### src/rtl/mult_div_sequencer_if.sv
// Handshake bundle between Control, the mult/div sequencer and the mult_div unit.
// The slave side is the sequencer; the master side drives requests and unit status.
interface mult_div_sequencer_if #(
  parameter int CNT_W = 6
);
  logic             start;
  logic             op;
  logic             done;
  logic             div_by0;
  logic             hd_control;
  logic             op_q;
  logic             hi_write;
  logic             lo_write;
  logic             busy;
  logic             finish;
  logic             div0_excp;
  logic             timeout_err;
  logic [CNT_W-1:0] cycles;

  modport master (
    output start, op, done, div_by0,
    input  hd_control, op_q, hi_write, lo_write, busy, finish,
           div0_excp, timeout_err, cycles
  );

  modport slave (
    input  start, op, done, div_by0,
    output hd_control, op_q, hi_write, lo_write, busy, finish,
           div0_excp, timeout_err, cycles
  );
endinterface

### src/rtl/mult_div_sequencer.sv
// Sequences one MULT/DIV through mult_div: start strobe, bounded wait for Done,
// HI/LO commit, and one-cycle divide-by-zero / timeout exception pulses.
module mult_div_sequencer #(
  parameter int TIMEOUT = 40,
  parameter int CNT_W   = 6
) (
  input  logic                 clock,
  input  logic                 reset,
  mult_div_sequencer_if.slave  bus
);

  typedef enum logic [2:0] {
    ST_IDLE   = 3'd0,
    ST_LAUNCH = 3'd1,
    ST_WAIT   = 3'd2,
    ST_WRITE  = 3'd3,
    ST_EXCP   = 3'd4,
    ST_TOERR  = 3'd5
  } state_t;

  state_t           state_q, state_d;
  logic [CNT_W-1:0] cnt_q, cnt_d;
  logic [CNT_W-1:0] cycles_q, cycles_d;
  logic             op_lat_q, op_lat_d;
  logic             hd_control_q, hd_control_d;
  logic             hi_write_q, hi_write_d;
  logic             lo_write_q, lo_write_d;
  logic             busy_q, busy_d;
  logic             finish_q, finish_d;
  logic             div0_excp_q, div0_excp_d;
  logic             timeout_err_q, timeout_err_d;

  // Next-state, counter and latched-op logic.
  always_comb begin
    state_d  = state_q;
    cnt_d    = cnt_q;
    cycles_d = cycles_q;
    op_lat_d = op_lat_q;
    case (state_q)
      ST_IDLE: begin
        if (bus.start) begin
          state_d  = ST_LAUNCH;
          op_lat_d = bus.op;
          cnt_d    = {CNT_W{1'b0}};
        end else begin
          state_d  = ST_IDLE;
        end
      end
      ST_LAUNCH: begin
        state_d = ST_WAIT;
      end
      ST_WAIT: begin
        cnt_d = cnt_q + CNT_W'(1);
        // div_by0 only matters for DIV and outranks a simultaneous done.
        if (op_lat_q && bus.div_by0) begin
          state_d = ST_EXCP;
        end else if (bus.done) begin
          state_d = ST_WRITE;
        end else if (cnt_q == CNT_W'(TIMEOUT - 1)) begin
          state_d = ST_TOERR;
        end else begin
          state_d = ST_WAIT;
        end
        if (state_d != ST_WAIT) begin
          cycles_d = cnt_q + CNT_W'(1);
        end else begin
          cycles_d = cycles_q;
        end
      end
      ST_WRITE, ST_EXCP, ST_TOERR: begin
        state_d = ST_IDLE;
      end
      default: begin
        state_d = ST_IDLE;
      end
    endcase
  end

  // Output decode from the upcoming state so every output leaves a flop.
  always_comb begin
    hd_control_d  = 1'b0;
    hi_write_d    = 1'b0;
    lo_write_d    = 1'b0;
    finish_d      = 1'b0;
    div0_excp_d   = 1'b0;
    timeout_err_d = 1'b0;
    busy_d        = (state_d != ST_IDLE);
    case (state_d)
      ST_LAUNCH: hd_control_d = 1'b1;
      ST_WRITE: begin
        hi_write_d = 1'b1;
        lo_write_d = 1'b1;
        finish_d   = 1'b1;
      end
      ST_EXCP: begin
        div0_excp_d = 1'b1;
        finish_d    = 1'b1;
      end
      ST_TOERR: begin
        timeout_err_d = 1'b1;
        finish_d      = 1'b1;
      end
      default: begin
        hd_control_d = 1'b0;
      end
    endcase
  end

  // State, counters and output registers; reset clears everything at once.
  always_ff @(posedge clock or negedge reset) begin
    if (!reset) begin
      state_q       <= ST_IDLE;
      cnt_q         <= {CNT_W{1'b0}};
      cycles_q      <= {CNT_W{1'b0}};
      op_lat_q      <= 1'b0;
      hd_control_q  <= 1'b0;
      hi_write_q    <= 1'b0;
      lo_write_q    <= 1'b0;
      busy_q        <= 1'b0;
      finish_q      <= 1'b0;
      div0_excp_q   <= 1'b0;
      timeout_err_q <= 1'b0;
    end else begin
      state_q       <= state_d;
      cnt_q         <= cnt_d;
      cycles_q      <= cycles_d;
      op_lat_q      <= op_lat_d;
      hd_control_q  <= hd_control_d;
      hi_write_q    <= hi_write_d;
      lo_write_q    <= lo_write_d;
      busy_q        <= busy_d;
      finish_q      <= finish_d;
      div0_excp_q   <= div0_excp_d;
      timeout_err_q <= timeout_err_d;
    end
  end

  assign bus.hd_control  = hd_control_q;
  assign bus.op_q        = op_lat_q;
  assign bus.hi_write    = hi_write_q;
  assign bus.lo_write    = lo_write_q;
  assign bus.busy        = busy_q;
  assign bus.finish      = finish_q;
  assign bus.div0_excp   = div0_excp_q;
  assign bus.timeout_err = timeout_err_q;
  assign bus.cycles      = cycles_q;

endmodule

### src/flat_wrapper.sv
// flat-port wrapper written by rule: the top's interface ports become plain ports
module mult_div_sequencer_flat 
#(
  parameter int TIMEOUT = 40,
  parameter int CNT_W   = 6
)
  (clock, reset, bus_start, bus_op, bus_done, bus_div_by0, bus_hd_control, bus_op_q, bus_hi_write, bus_lo_write, bus_busy, bus_finish, bus_div0_excp, bus_timeout_err, bus_cycles);
  mult_div_sequencer_if #(.CNT_W(CNT_W)) bus_i ();
  input  logic clock;
  input  logic reset;
  input wire logic [$bits(bus_i.start)-1:0] bus_start;
  input wire logic [$bits(bus_i.op)-1:0] bus_op;
  input wire logic [$bits(bus_i.done)-1:0] bus_done;
  input wire logic [$bits(bus_i.div_by0)-1:0] bus_div_by0;
  output wire logic [$bits(bus_i.hd_control)-1:0] bus_hd_control;
  output wire logic [$bits(bus_i.op_q)-1:0] bus_op_q;
  output wire logic [$bits(bus_i.hi_write)-1:0] bus_hi_write;
  output wire logic [$bits(bus_i.lo_write)-1:0] bus_lo_write;
  output wire logic [$bits(bus_i.busy)-1:0] bus_busy;
  output wire logic [$bits(bus_i.finish)-1:0] bus_finish;
  output wire logic [$bits(bus_i.div0_excp)-1:0] bus_div0_excp;
  output wire logic [$bits(bus_i.timeout_err)-1:0] bus_timeout_err;
  output wire logic [$bits(bus_i.cycles)-1:0] bus_cycles;
  assign bus_i.start = bus_start;
  assign bus_i.op = bus_op;
  assign bus_i.done = bus_done;
  assign bus_i.div_by0 = bus_div_by0;
  assign bus_hd_control = bus_i.hd_control;
  assign bus_op_q = bus_i.op_q;
  assign bus_hi_write = bus_i.hi_write;
  assign bus_lo_write = bus_i.lo_write;
  assign bus_busy = bus_i.busy;
  assign bus_finish = bus_i.finish;
  assign bus_div0_excp = bus_i.div0_excp;
  assign bus_timeout_err = bus_i.timeout_err;
  assign bus_cycles = bus_i.cycles;
  mult_div_sequencer #(.TIMEOUT(TIMEOUT), .CNT_W(CNT_W)) u_core (.clock(clock), .reset(reset), .bus(bus_i));
endmodule
### config.mk
export PLATFORM = ihp-sg13g2
export DESIGN_NAME = mult_div_sequencer_flat
export DESIGN_NICKNAME = d
export VERILOG_FILES = /design/src/rtl/mult_div_sequencer_if.sv /design/src/rtl/mult_div_sequencer.sv /design/src/flat_wrapper.sv
export SDC_FILE = /design/constraint.sdc
export NUM_CORES = 1
export LEC_CHECK = 0
export BUFFER_PORTS_ARGS = -buffer_cell sg13g2_buf_2
export CORE_AREA = 24 24 87 90
export DETAILED_ROUTE_END_ITERATION = 10
export DIE_AREA = 0 0 111 114
export PLACE_DENSITY_LB_ADDON = 0.1
export SLEW_MARGIN = 25
export SYNTH_ARGS = -nofsm -noshare
export SYNTH_HDL_FRONTEND = slang
export SYNTH_SLANG_ARGS = --single-unit
### constraint.sdc
create_clock -name clock -period 2.4 [get_ports clock]
set_input_delay 0.36 -clock clock [delete_from_list [all_inputs] [get_ports clock]]
set_output_delay 0.36 -clock clock [all_outputs]
set_load 0.1 [all_outputs]
==> results.yml, run 1 <==
clock_network:
  max-clock-path-buffers: 2
  clk_pin_slew_worst_paths_ns: 0.06
  cts_tree: "built"
  postCtsResizedCells: 0
  cts_htree_levels: 2
  root_buffer: "buf_2"
  cts.hold.buffers_added: 0
  cts_setup_buffers: 0
  numCtsBuffers: 5
  clk_latency_ns: 0.20
  cts.sinks: 22
global_route:
  grt_max_degree: 9
  grt_usage_pct: 3.49
  grt_pass1_vias: 733
  grt_pass1_wl_um: 4610
  grt_overflow_total: 0
  grt_antenna_before_repair: 0
worst_setup_path:
  cp_max_fo: 7
  rr_startpoint: "u_core.cnt_q[1]$_DFFE_PN0P_"
  crit_path_start_kind: "flop"
  cp-startpoint: "u_core.cnt_q[1]$_DFFE_PN0P_"
  cp-end-kind: "flop"
  reg2reg_slack_ns: 1.19
  arrival_ns: 1.30
  rr_worst_depth: 4
  worstPathRequired_ns: 2.49
  rr_endpoint: "u_core.bus.cycles[3]$_DFFE_PN0P_"
  crit_type: "flop to flop"
run_status:
  status: "finished clean"
power_and_ir_drop:
  p_leak_nw: 123
  ir_worst_vdd_v: 0.00269
  p_per_area_nw_per_um2: 670
sta:
  finalMaxSlewViolations: 0
  setup_viol: 0
  rsz0062_at_grt: "no"
  tns_ns: 0
  slew_headroom_pct: 85.9
  drv_fanout: 0
  worst_pin_slew_ns: 0.353
  finClkSkew_ns: 0.0108
  hold_slack_ns: 0.322
  fmax_ghz: 0.824
  period_share_pct: 50.6
  hold_viol_final: 0
  fin_crit_ns: 1.21
hold_path:
  worstHoldPathCells: 1
  hp-start: "u_core.bus.cycles[1]$_DFFE_PN0P_"
  worstHoldEndpoint: "u_core.bus.cycles[1]$_DFFE_PN0P_"
  hold_path_class: "flop to flop"
routing:
  route.detailed.drc: 0
  vias_per_cell: 6.04
  wl_um: 2900
  routedWlPerCell_um: 25.2
  dr_wl_metal4_um: 46
  detail-route-antenna-nets: 0
  dr.pass1.iters: 4
  wl_metal3_um: 1390
  wl_metal2_um: 1470
  vias: 695
  initialDrtViolationCount: 31
floorplan:
  fp.dieArea_um2: 12700
  coreArea_um2: 3800
  rows: 16
  die_y_um: 114
  die_w_um: 111
  tap_cells: 0
  ios: 20
  initial_utilization_pct: 47.1
yosys:
  synth_common_cells: "dfrbpq_1, nand2_1, mux2_1"
  synth_area_leader_cell: "dfrbpq_1"
  synth.most_common_cell: "dfrbpq_1"
  synth_nets: 95
  syn_area_um2: 1790
  syn_inst: 89
  synth.area.top_cells: "dfrbpq_1, mux2_1, nand2_1"
  yosysSeqAreaShare_pct: 60.1
  synth_cell_type_count: 26
  ys_ff_latch: 22
  avgSynthCellArea_um2: 20.1
  synthFlopType: "dfrbpq_1"
  synth_warnings: 1
  synth_top_area_share_pct: 60.1
place:
  io_buffers: 19
  dp_hpwl_um: 2240
  placed_area_um2: 1940
  gp_congestion: 0.505
finish:
  area_growth_pct: 11.4
  nets: 121
  stdcell_area_um2: 2000
  drive_above_1_share_pct: 22.6
  diodes: 0
run:
  cap_viol_max_count: 0
how the worst max path moves through the flow:
| stage | to | slack [ns] | cells past startpoint |
|---|---|---|---|
| finish | u_core.bus.cycles[3]$_DFFE_PN0P_ | 1.19 | 4 |
| global route | u_core.bus.cycles[0]$_DFFE_PN0P_ | 1.09 | 4 |
| CTS | u_core.bus.cycles[3]$_DFFE_PN0P_ | 1.18 | 4 |
| detailed placement | u_core.bus.cycles[5]$_DFFE_PN0P_ | 1.18 | 5 |
| global placement | u_core.bus.cycles[4]$_DFFE_PN0P_ | 1.19 | 5 |
| floorplan | bus_lo_write | 1.18 | 1 |
stage by stage:
step / setup slack (ns) / total power [W] / util (%) / cells
2_1_floorplan: 1.18 / 0.00113 / - / 89
5_1_grt: 1.09 / 0.00140 / 52.5 / 115
6_report: 1.19 / 0.00134 / 52.5 / 115
3_3_place_gp: 1.19 / 0.00123 / 51.0 / 108
3_5_place_dp: 1.18 / 0.00123 / 51.0 / 108
4_1_cts: 1.18 / 0.00135 / 52.5 / 115
flip-flops by register name, indices dropped and copies added, names as in the netlist:
register / flops
u_core.bus.busy: 1
u_core.bus.div0_excp: 1
u_core.bus.finish: 1
u_core.cnt_q: 6
u_core.bus.lo_write: 1
u_core.state_q: 3
u_core.bus.timeout_err: 1
u_core.bus.op_q: 1
u_core.bus.cycles: 6
u_core.bus.hd_control: 1
cells by family after synthesis:
logic type,Yosys count,synth area share (%)
xor+xnor,5,4.05
compound gates,17,9.71
mux,8,8.20
buf+inv,10,4.76
flops,22,60.1
simple gates,27,13.2
final cells by class:
class / instances / area (um2)
Fill cell: 213 / 1810
Sequential cell: 22 / 1080
Multi-Input combinational cell: 57 / 630
Timing Repair Buffer: 23 / 201
Clock buffer: 5 / 45.4
Inverter: 6 / 32.7
Clock inverter: 2 / 10.9
cell usage in the layout, fill, tap and decap left out:
master,count
o21ai_1,6
a22oi_1,1
nand3b_1,1
inv_1,8
xnor2_1,4
or2_1,1
mux2_1,7
buf_2,24
dfrbpq_1,22
nor2_1,4
nand3_1,1
xor2_1,1
mux2_2,1
nor3_1,1
nand2_1,11
a21oi_1,6
buf_1,4
nand4_1,2
and2_1,3
and4_1,1
a221oi_1,1
a21oi_2,1
a21o_1,2
or4_1,1
nor2b_1,1
critical path: stages (launching register included):
cell and delay, ns:
dfrbpq_1 0.26, nand3_1 0.15, or4_1 0.27, a21oi_2 0.21, mux2_1 0.21
power breakdown:
group	switching, W	total, W	internal (W)
combinational	0.000391	0.000524	0.000134
sequential	0.0000462	0.000696	0.000649
clock	0.0000739	0.000118	0.0000441
layer usage:
metal	global-route usage, %	share of wire (%)	up-vias
Metal2	8.21	51	314
Metal4	0	1.6	0
Metal5	0	0	-
Metal1	-	-	370
Metal3	6.02	48	11
(Power assumes the default switching activity.)
==> run 2, diff against run 1 <==
Clock period 2.4 ns to 1.2 ns, I/O delays scaled along.
==> run 2 against run 1 <==
  * Final cell count rose by 5.2%
  * Combinational power rose by 100%
  * Sequential share of layout area fell by 1.2 points
  * Clock power rose by 100%
  * Power rose by 100%
  * Maximum frequency rose by 13%
  * Critical path depth did not move
  * Hold slack got worse by 0.14 ns
  * Global-route usage rose by 0.082 points
  * Register-to-register slack got worse by 1.1 ns
  * Critical path type unchanged
  * Largest cell class unchanged
==> results.yml, run 2 (synthesized netlist as in run 1, its figures left out) <==
run_status:
  status: "finished clean"
routing:
  route.detailed.drc: 0
  vias: 708
  initialDrtViolationCount: 40
  routedWlPerCell_um: 23.9
  dr.pass1.iters: 4
  wl_um: 2900
  detail-route-antenna-nets: 0
  vias_per_cell: 5.85
hold_path:
  hold_path_class: "input pin to flop"
clock_network:
  numCtsBuffers: 5
  root_buffer: "buf_2"
  cts_setup_buffers: 0
  cts.sinks: 22
  cts_tree: "built"
  clk_pin_slew_worst_paths_ns: 0.07
  cts_htree_levels: 2
  cts.hold.buffers_added: 0
  postCtsResizedCells: 0
  clk_latency_ns: 0.20
  max-clock-path-buffers: 2
worst_setup_path:
  crit_type: "flop to flop"
  reg2reg_slack_ns: 0.13
  arrival_ns: 1.16
  cp-end-kind: "flop"
  worstPathRequired_ns: 1.29
  crit_path_start_kind: "flop"
  cp_max_fo: 7
global_route:
  grt_usage_pct: 3.57
  grt_pass1_vias: 749
  grt_pass1_wl_um: 4670
  grt_max_degree: 9
  grt_antenna_before_repair: 0
  grt_overflow_total: 0
finish:
  multi_input_area_um2: 630
  nets: 127
  seqCellArea_um2: 1080
  fill_cells: 227
  area_growth_pct: 13.9
  diodes: 0
  final_common_cell: "buf_2"
  instances_no_fill: 121
  drive_above_1_share_pct: 21.5
  layout_common_cells: "buf_2, dfrbpq_1, nand2_1"
  finish.utilization_pct: 53.7
  stdcell_area_um2: 2040
place:
  dp_hpwl_um: 2320
  placed_area_um2: 1980
  io_buffers: 19
  gp_congestion: 0.504
  place_ws_ns: 0.146
  place_inst: 114
sta:
  setup_viol: 0
  rsz0062_at_grt: "no"
  finalMaxSlewViolations: 0
  tns_ns: 0
  fin_crit_ns: 1.07
  worst_pin_slew_ns: 0.307
  drv_fanout: 0
  fmax_ghz: 0.935
  setup_slack_ns: 0.130
  finClkSkew_ns: 0.0116
  period_share_pct: 89.2
  hold_viol_final: 0
  slew_headroom_pct: 87.8
floorplan:
  rows: 16
  tap_cells: 0
  coreArea_um2: 3800
  die_y_um: 114
  die_w_um: 111
  initial_utilization_pct: 47.1
  fp.dieArea_um2: 12700
  ios: 20
run:
  cap_viol_max_count: 0
power_and_ir_drop:
  p_seq_share_pct: 51.4
  p_leak_nw: 117
  power.share.clock_pct: 8.9
  p_comb_share_pct: 39.7
  p_int_w: 0.00166
  p_per_area_nw_per_um2: 1310
  switchingPower_w: 0.00102
  switching_share_pct: 38.1
  ir_worst_vdd_v: 0.00665
## run 2: stage by stage
step / total power (W) / hold WS, ns
after global placement: 0.00247 / 0.308
after CTS: 0.00270 / 0.171
final: 0.00268 / 0.178
after global routing: 0.00283 / 0.152
after detailed placement: 0.00247 / 0.309
after floorplan: 0.00226 / 0.277
## run 2: cell type report
| cell class | instances | share of cell area (%) |
|---|---|---|
| sequential | 22 | 52.8 |
| clock inverter | 2 | 0.533 |
| clock buffer | 5 | 2.22 |
| timing repair buffer | 29 | 12.0 |
| inverter | 6 | 1.60 |
| multi-input combinational | 57 | 30.8 |
## run 2: worst paths after layout
| kind | start | to | cells after the start |
|---|---|---|---|
| worst min-delay path | bus_done | u_core.bus.lo_write$_DFF_PN0_ | 3 |
| max in group asynchronous | reset | u_core.bus.finish$_DFF_PN0_ | 2 |
| worst min register to register | u_core.bus.cycles[1]$_DFFE_PN0P_ | u_core.bus.cycles[1]$_DFFE_PN0P_ | 1 |
| min in group asynchronous | reset | u_core.bus.cycles[4]$_DFFE_PN0P_ | 1 |
| worst max register to register | u_core.cnt_q[2]$_DFFE_PN0P_ | u_core.bus.cycles[0]$_DFFE_PN0P_ | 4 |
| worst max-delay path | u_core.cnt_q[2]$_DFFE_PN0P_ | u_core.bus.cycles[0]$_DFFE_PN0P_ | 4 |
## run 2: power by group through the flow
stage / logic, W / clock network, W / registers [W]
finish: 0.00106 / 0.000240 / 0.00138
global route: 0.00115 / 0.000290 / 0.00139
CTS: 0.00108 / 0.000248 / 0.00138
detailed placement: 0.00107 / 0 / 0.00140
global placement: 0.00108 / 0 / 0.00139
floorplan: 0.000410 / 0 / 0.00185
## run 2: metal layers
| layer | GRT usage [%] | vias to the layer above | share of wire [%] | wire length (um) |
|---|---|---|---|---|
| Metal3 | 6.51 | 11 | 52 | 1500 |
| Metal4 | 0 | 0 | 0.76 | 22 |
| Metal1 | - | 383 | - | - |
| Metal5 | 0 | - | 0 | 0 |
| Metal2 | 7.94 | 314 | 48 | 1380 |
## run 2: critical path: stages, from the launching register on
cell	delay, ns
dfrbpq_1	0.23
nand3_1	0.13
or4_1	0.20
a21oi_2	0.19
mux2_1	0.20
==> run 3, diff against run 2 <==
Settings changed: RECOVER_POWER from default to 100.
==> run 3 against run 2 <==
  * Via count rose by 0.42%
  * Cell area is 1.3% lower
  * Setup slack improved by 0.0032 ns
  * Hold slack improved by 0.00088 ns
  * Sequential power is essentially flat
  * Die area is the same
  * Register-to-register slack about the same
  * Final cell count unchanged
  * First-iteration DRC count stayed put
  * Sequential share of layout area is 0.71 points higher
  * Largest cell class unchanged
  * Highest routed layer unchanged
==> results.yml, run 3 (synthesized netlist as in run 1, its figures left out) <==
run_status:
  status: "finished clean"
routing:
  routedWlPerCell_um: 23.8
  dr.pass1.iters: 4
  wl_metal3_um: 1490
  dr_wl_metal4_um: 22
  vias_per_cell: 5.88
  topRoutingLayerUsed: "Metal4"
  detail-route-antenna-nets: 0
  wl_metal2_um: 1370
  initialDrtViolationCount: 40
  route.detailed.drc: 0
  vias: 711
  wl_um: 2880
sta:
  setup_viol: 0
  finalMaxSlewViolations: 0
  drv_fanout: 0
  hold_viol_final: 0
  tns_ns: 0
  worst_pin_slew_ns: 0.430
  period_share_pct: 88.9
  finClkSkew_ns: 0.0119
  fmax_ghz: 0.937
  rsz0062_at_grt: "no"
  fin_crit_ns: 1.07
  slew_headroom_pct: 82.9
global_route:
  grt_overflow_total: 0
  grt_pass1_vias: 749
  grt_antenna_before_repair: 0
  grt_pass1_wl_um: 4670
  grt_usage_pct: 3.57
  grt_max_degree: 9
finish:
  layout_common_cells: "buf_1, dfrbpq_1, nand2_1"
  area_growth_pct: 12.3
  final_common_cell: "buf_1"
  diodes: 0
  nets: 127
  instances_no_fill: 121
  drive_above_1_share_pct: 9.09
  fill_cells: 228
power_and_ir_drop:
  p_per_area_nw_per_um2: 1310
  p_leak_nw: 118
  ir_worst_vdd_v: 0.00673
clock_network:
  cts_htree_levels: 2
  postCtsResizedCells: 0
  cts.sinks: 22
  root_buffer: "buf_2"
  cts_tree: "built"
  clk_pin_slew_worst_paths_ns: 0.07
  cts_setup_buffers: 0
  cts.hold.buffers_added: 0
  max-clock-path-buffers: 2
  numCtsBuffers: 5
  clk_latency_ns: 0.20
floorplan:
  tap_cells: 0
  fp.dieArea_um2: 12700
  ios: 20
  coreArea_um2: 3800
  rows: 16
  die_y_um: 114
  die_w_um: 111
  initial_utilization_pct: 47.1
hold_path:
  hold_path_class: "input pin to flop"
  worstHoldEndpoint: "u_core.bus.lo_write$_DFF_PN0_"
  hp-start: "bus_done"
  worstHoldPathCells: 3
place:
  io_buffers: 19
  dp_hpwl_um: 2320
  place_inst: 114
  gp_congestion: 0.504
worst_setup_path:
  crit_type: "flop to flop"
  cp_max_fo: 7
  rr_worst_depth: 4
  reg2reg_slack_ns: 0.13
  rr_endpoint: "u_core.bus.cycles[0]$_DFFE_PN0P_"
  worstPathRequired_ns: 1.29
  crit_path_start_kind: "flop"
  rr_startpoint: "u_core.cnt_q[2]$_DFFE_PN0P_"
  arrival_ns: 1.15
  cp-end-kind: "flop"
run:
  cap_viol_max_count: 0
-- run 3: cell count changes in the layout (fill, tap and decap cells not counted) --
| cell | change |
|---|---|
| buf_1 | +15 |
| buf_2 | -15 |
-- run 3: worst max path at each step --
stage / start / endpoint / slack [ns] / depth (start not counted)
6_report: u_core.cnt_q[2]$_DFFE_PN0P_ / u_core.bus.cycles[0]$_DFFE_PN0P_ / 0.13 / 4
5_1_grt: u_core.cnt_q[2]$_DFFE_PN0P_ / u_core.bus.cycles[1]$_DFFE_PN0P_ / 0.01 / 4
4_1_cts: u_core.cnt_q[2]$_DFFE_PN0P_ / u_core.bus.cycles[5]$_DFFE_PN0P_ / 0.12 / 4
3_5_place_dp: bus_start / u_core.bus.cycles[3]$_DFFE_PN0P_ / 0.15 / 5
3_3_place_gp: u_core.state_q[0]$_DFF_PN0_ / u_core.bus.cycles[0]$_DFFE_PN0P_ / 0.16 / 4
2_1_floorplan: u_core.bus.op_q$_DFFE_PN0P_ / u_core.bus.cycles[0]$_DFFE_PN0P_ / 0.04 / 3
-- run 3: through the flow --
| step | total power [W] | utilization [%] | hold WS [ns] | area, um2 | setup WS [ns] |
|---|---|---|---|---|---|
| finish | 0.00264 | 53.0 | 0.178 | 2010 | 0.133 |
| global route | 0.00279 | 53.0 | 0.152 | 2010 | 0.00974 |
| CTS | 0.00270 | 53.7 | 0.171 | 2040 | 0.121 |
| detailed placement | 0.00247 | 52.2 | 0.309 | 1980 | 0.146 |
| global placement | 0.00247 | 52.2 | 0.308 | 1980 | 0.162 |
| floorplan | 0.00226 | - | 0.277 | 1790 | 0.0376 |
-- run 3: cell type report --
class / count / area, um2 / area share (%)
inverter: 6 / 32.7 / 1.62
sequential: 22 / 1080 / 53.5
clock buffer: 5 / 45.4 / 2.25
timing repair buffer: 29 / 218 / 10.8
multi-input combinational: 57 / 630 / 31.3
clock inverter: 2 / 10.9 / 0.541
-- run 3: routing by layer --
layer / GRT usage (%) / vias to the layer above
Metal4: 0 / 0
Metal2: 7.94 / 316
Metal1: - / 384
Metal3: 6.51 / 11
Metal5: 0 / -
-- run 3: where the power goes --
part	internal, W	switching, W
sequential	0.00130	0.0000751
combinational	0.000240	0.000790
clock	0.0000882	0.000152
-- run 3: worst max-delay path: stages (launching register included) --
cell and delay, ns:
dfrbpq_1 0.23, nand3_1 0.13, or4_1 0.20, a21oi_2 0.19
mux2_1 0.20
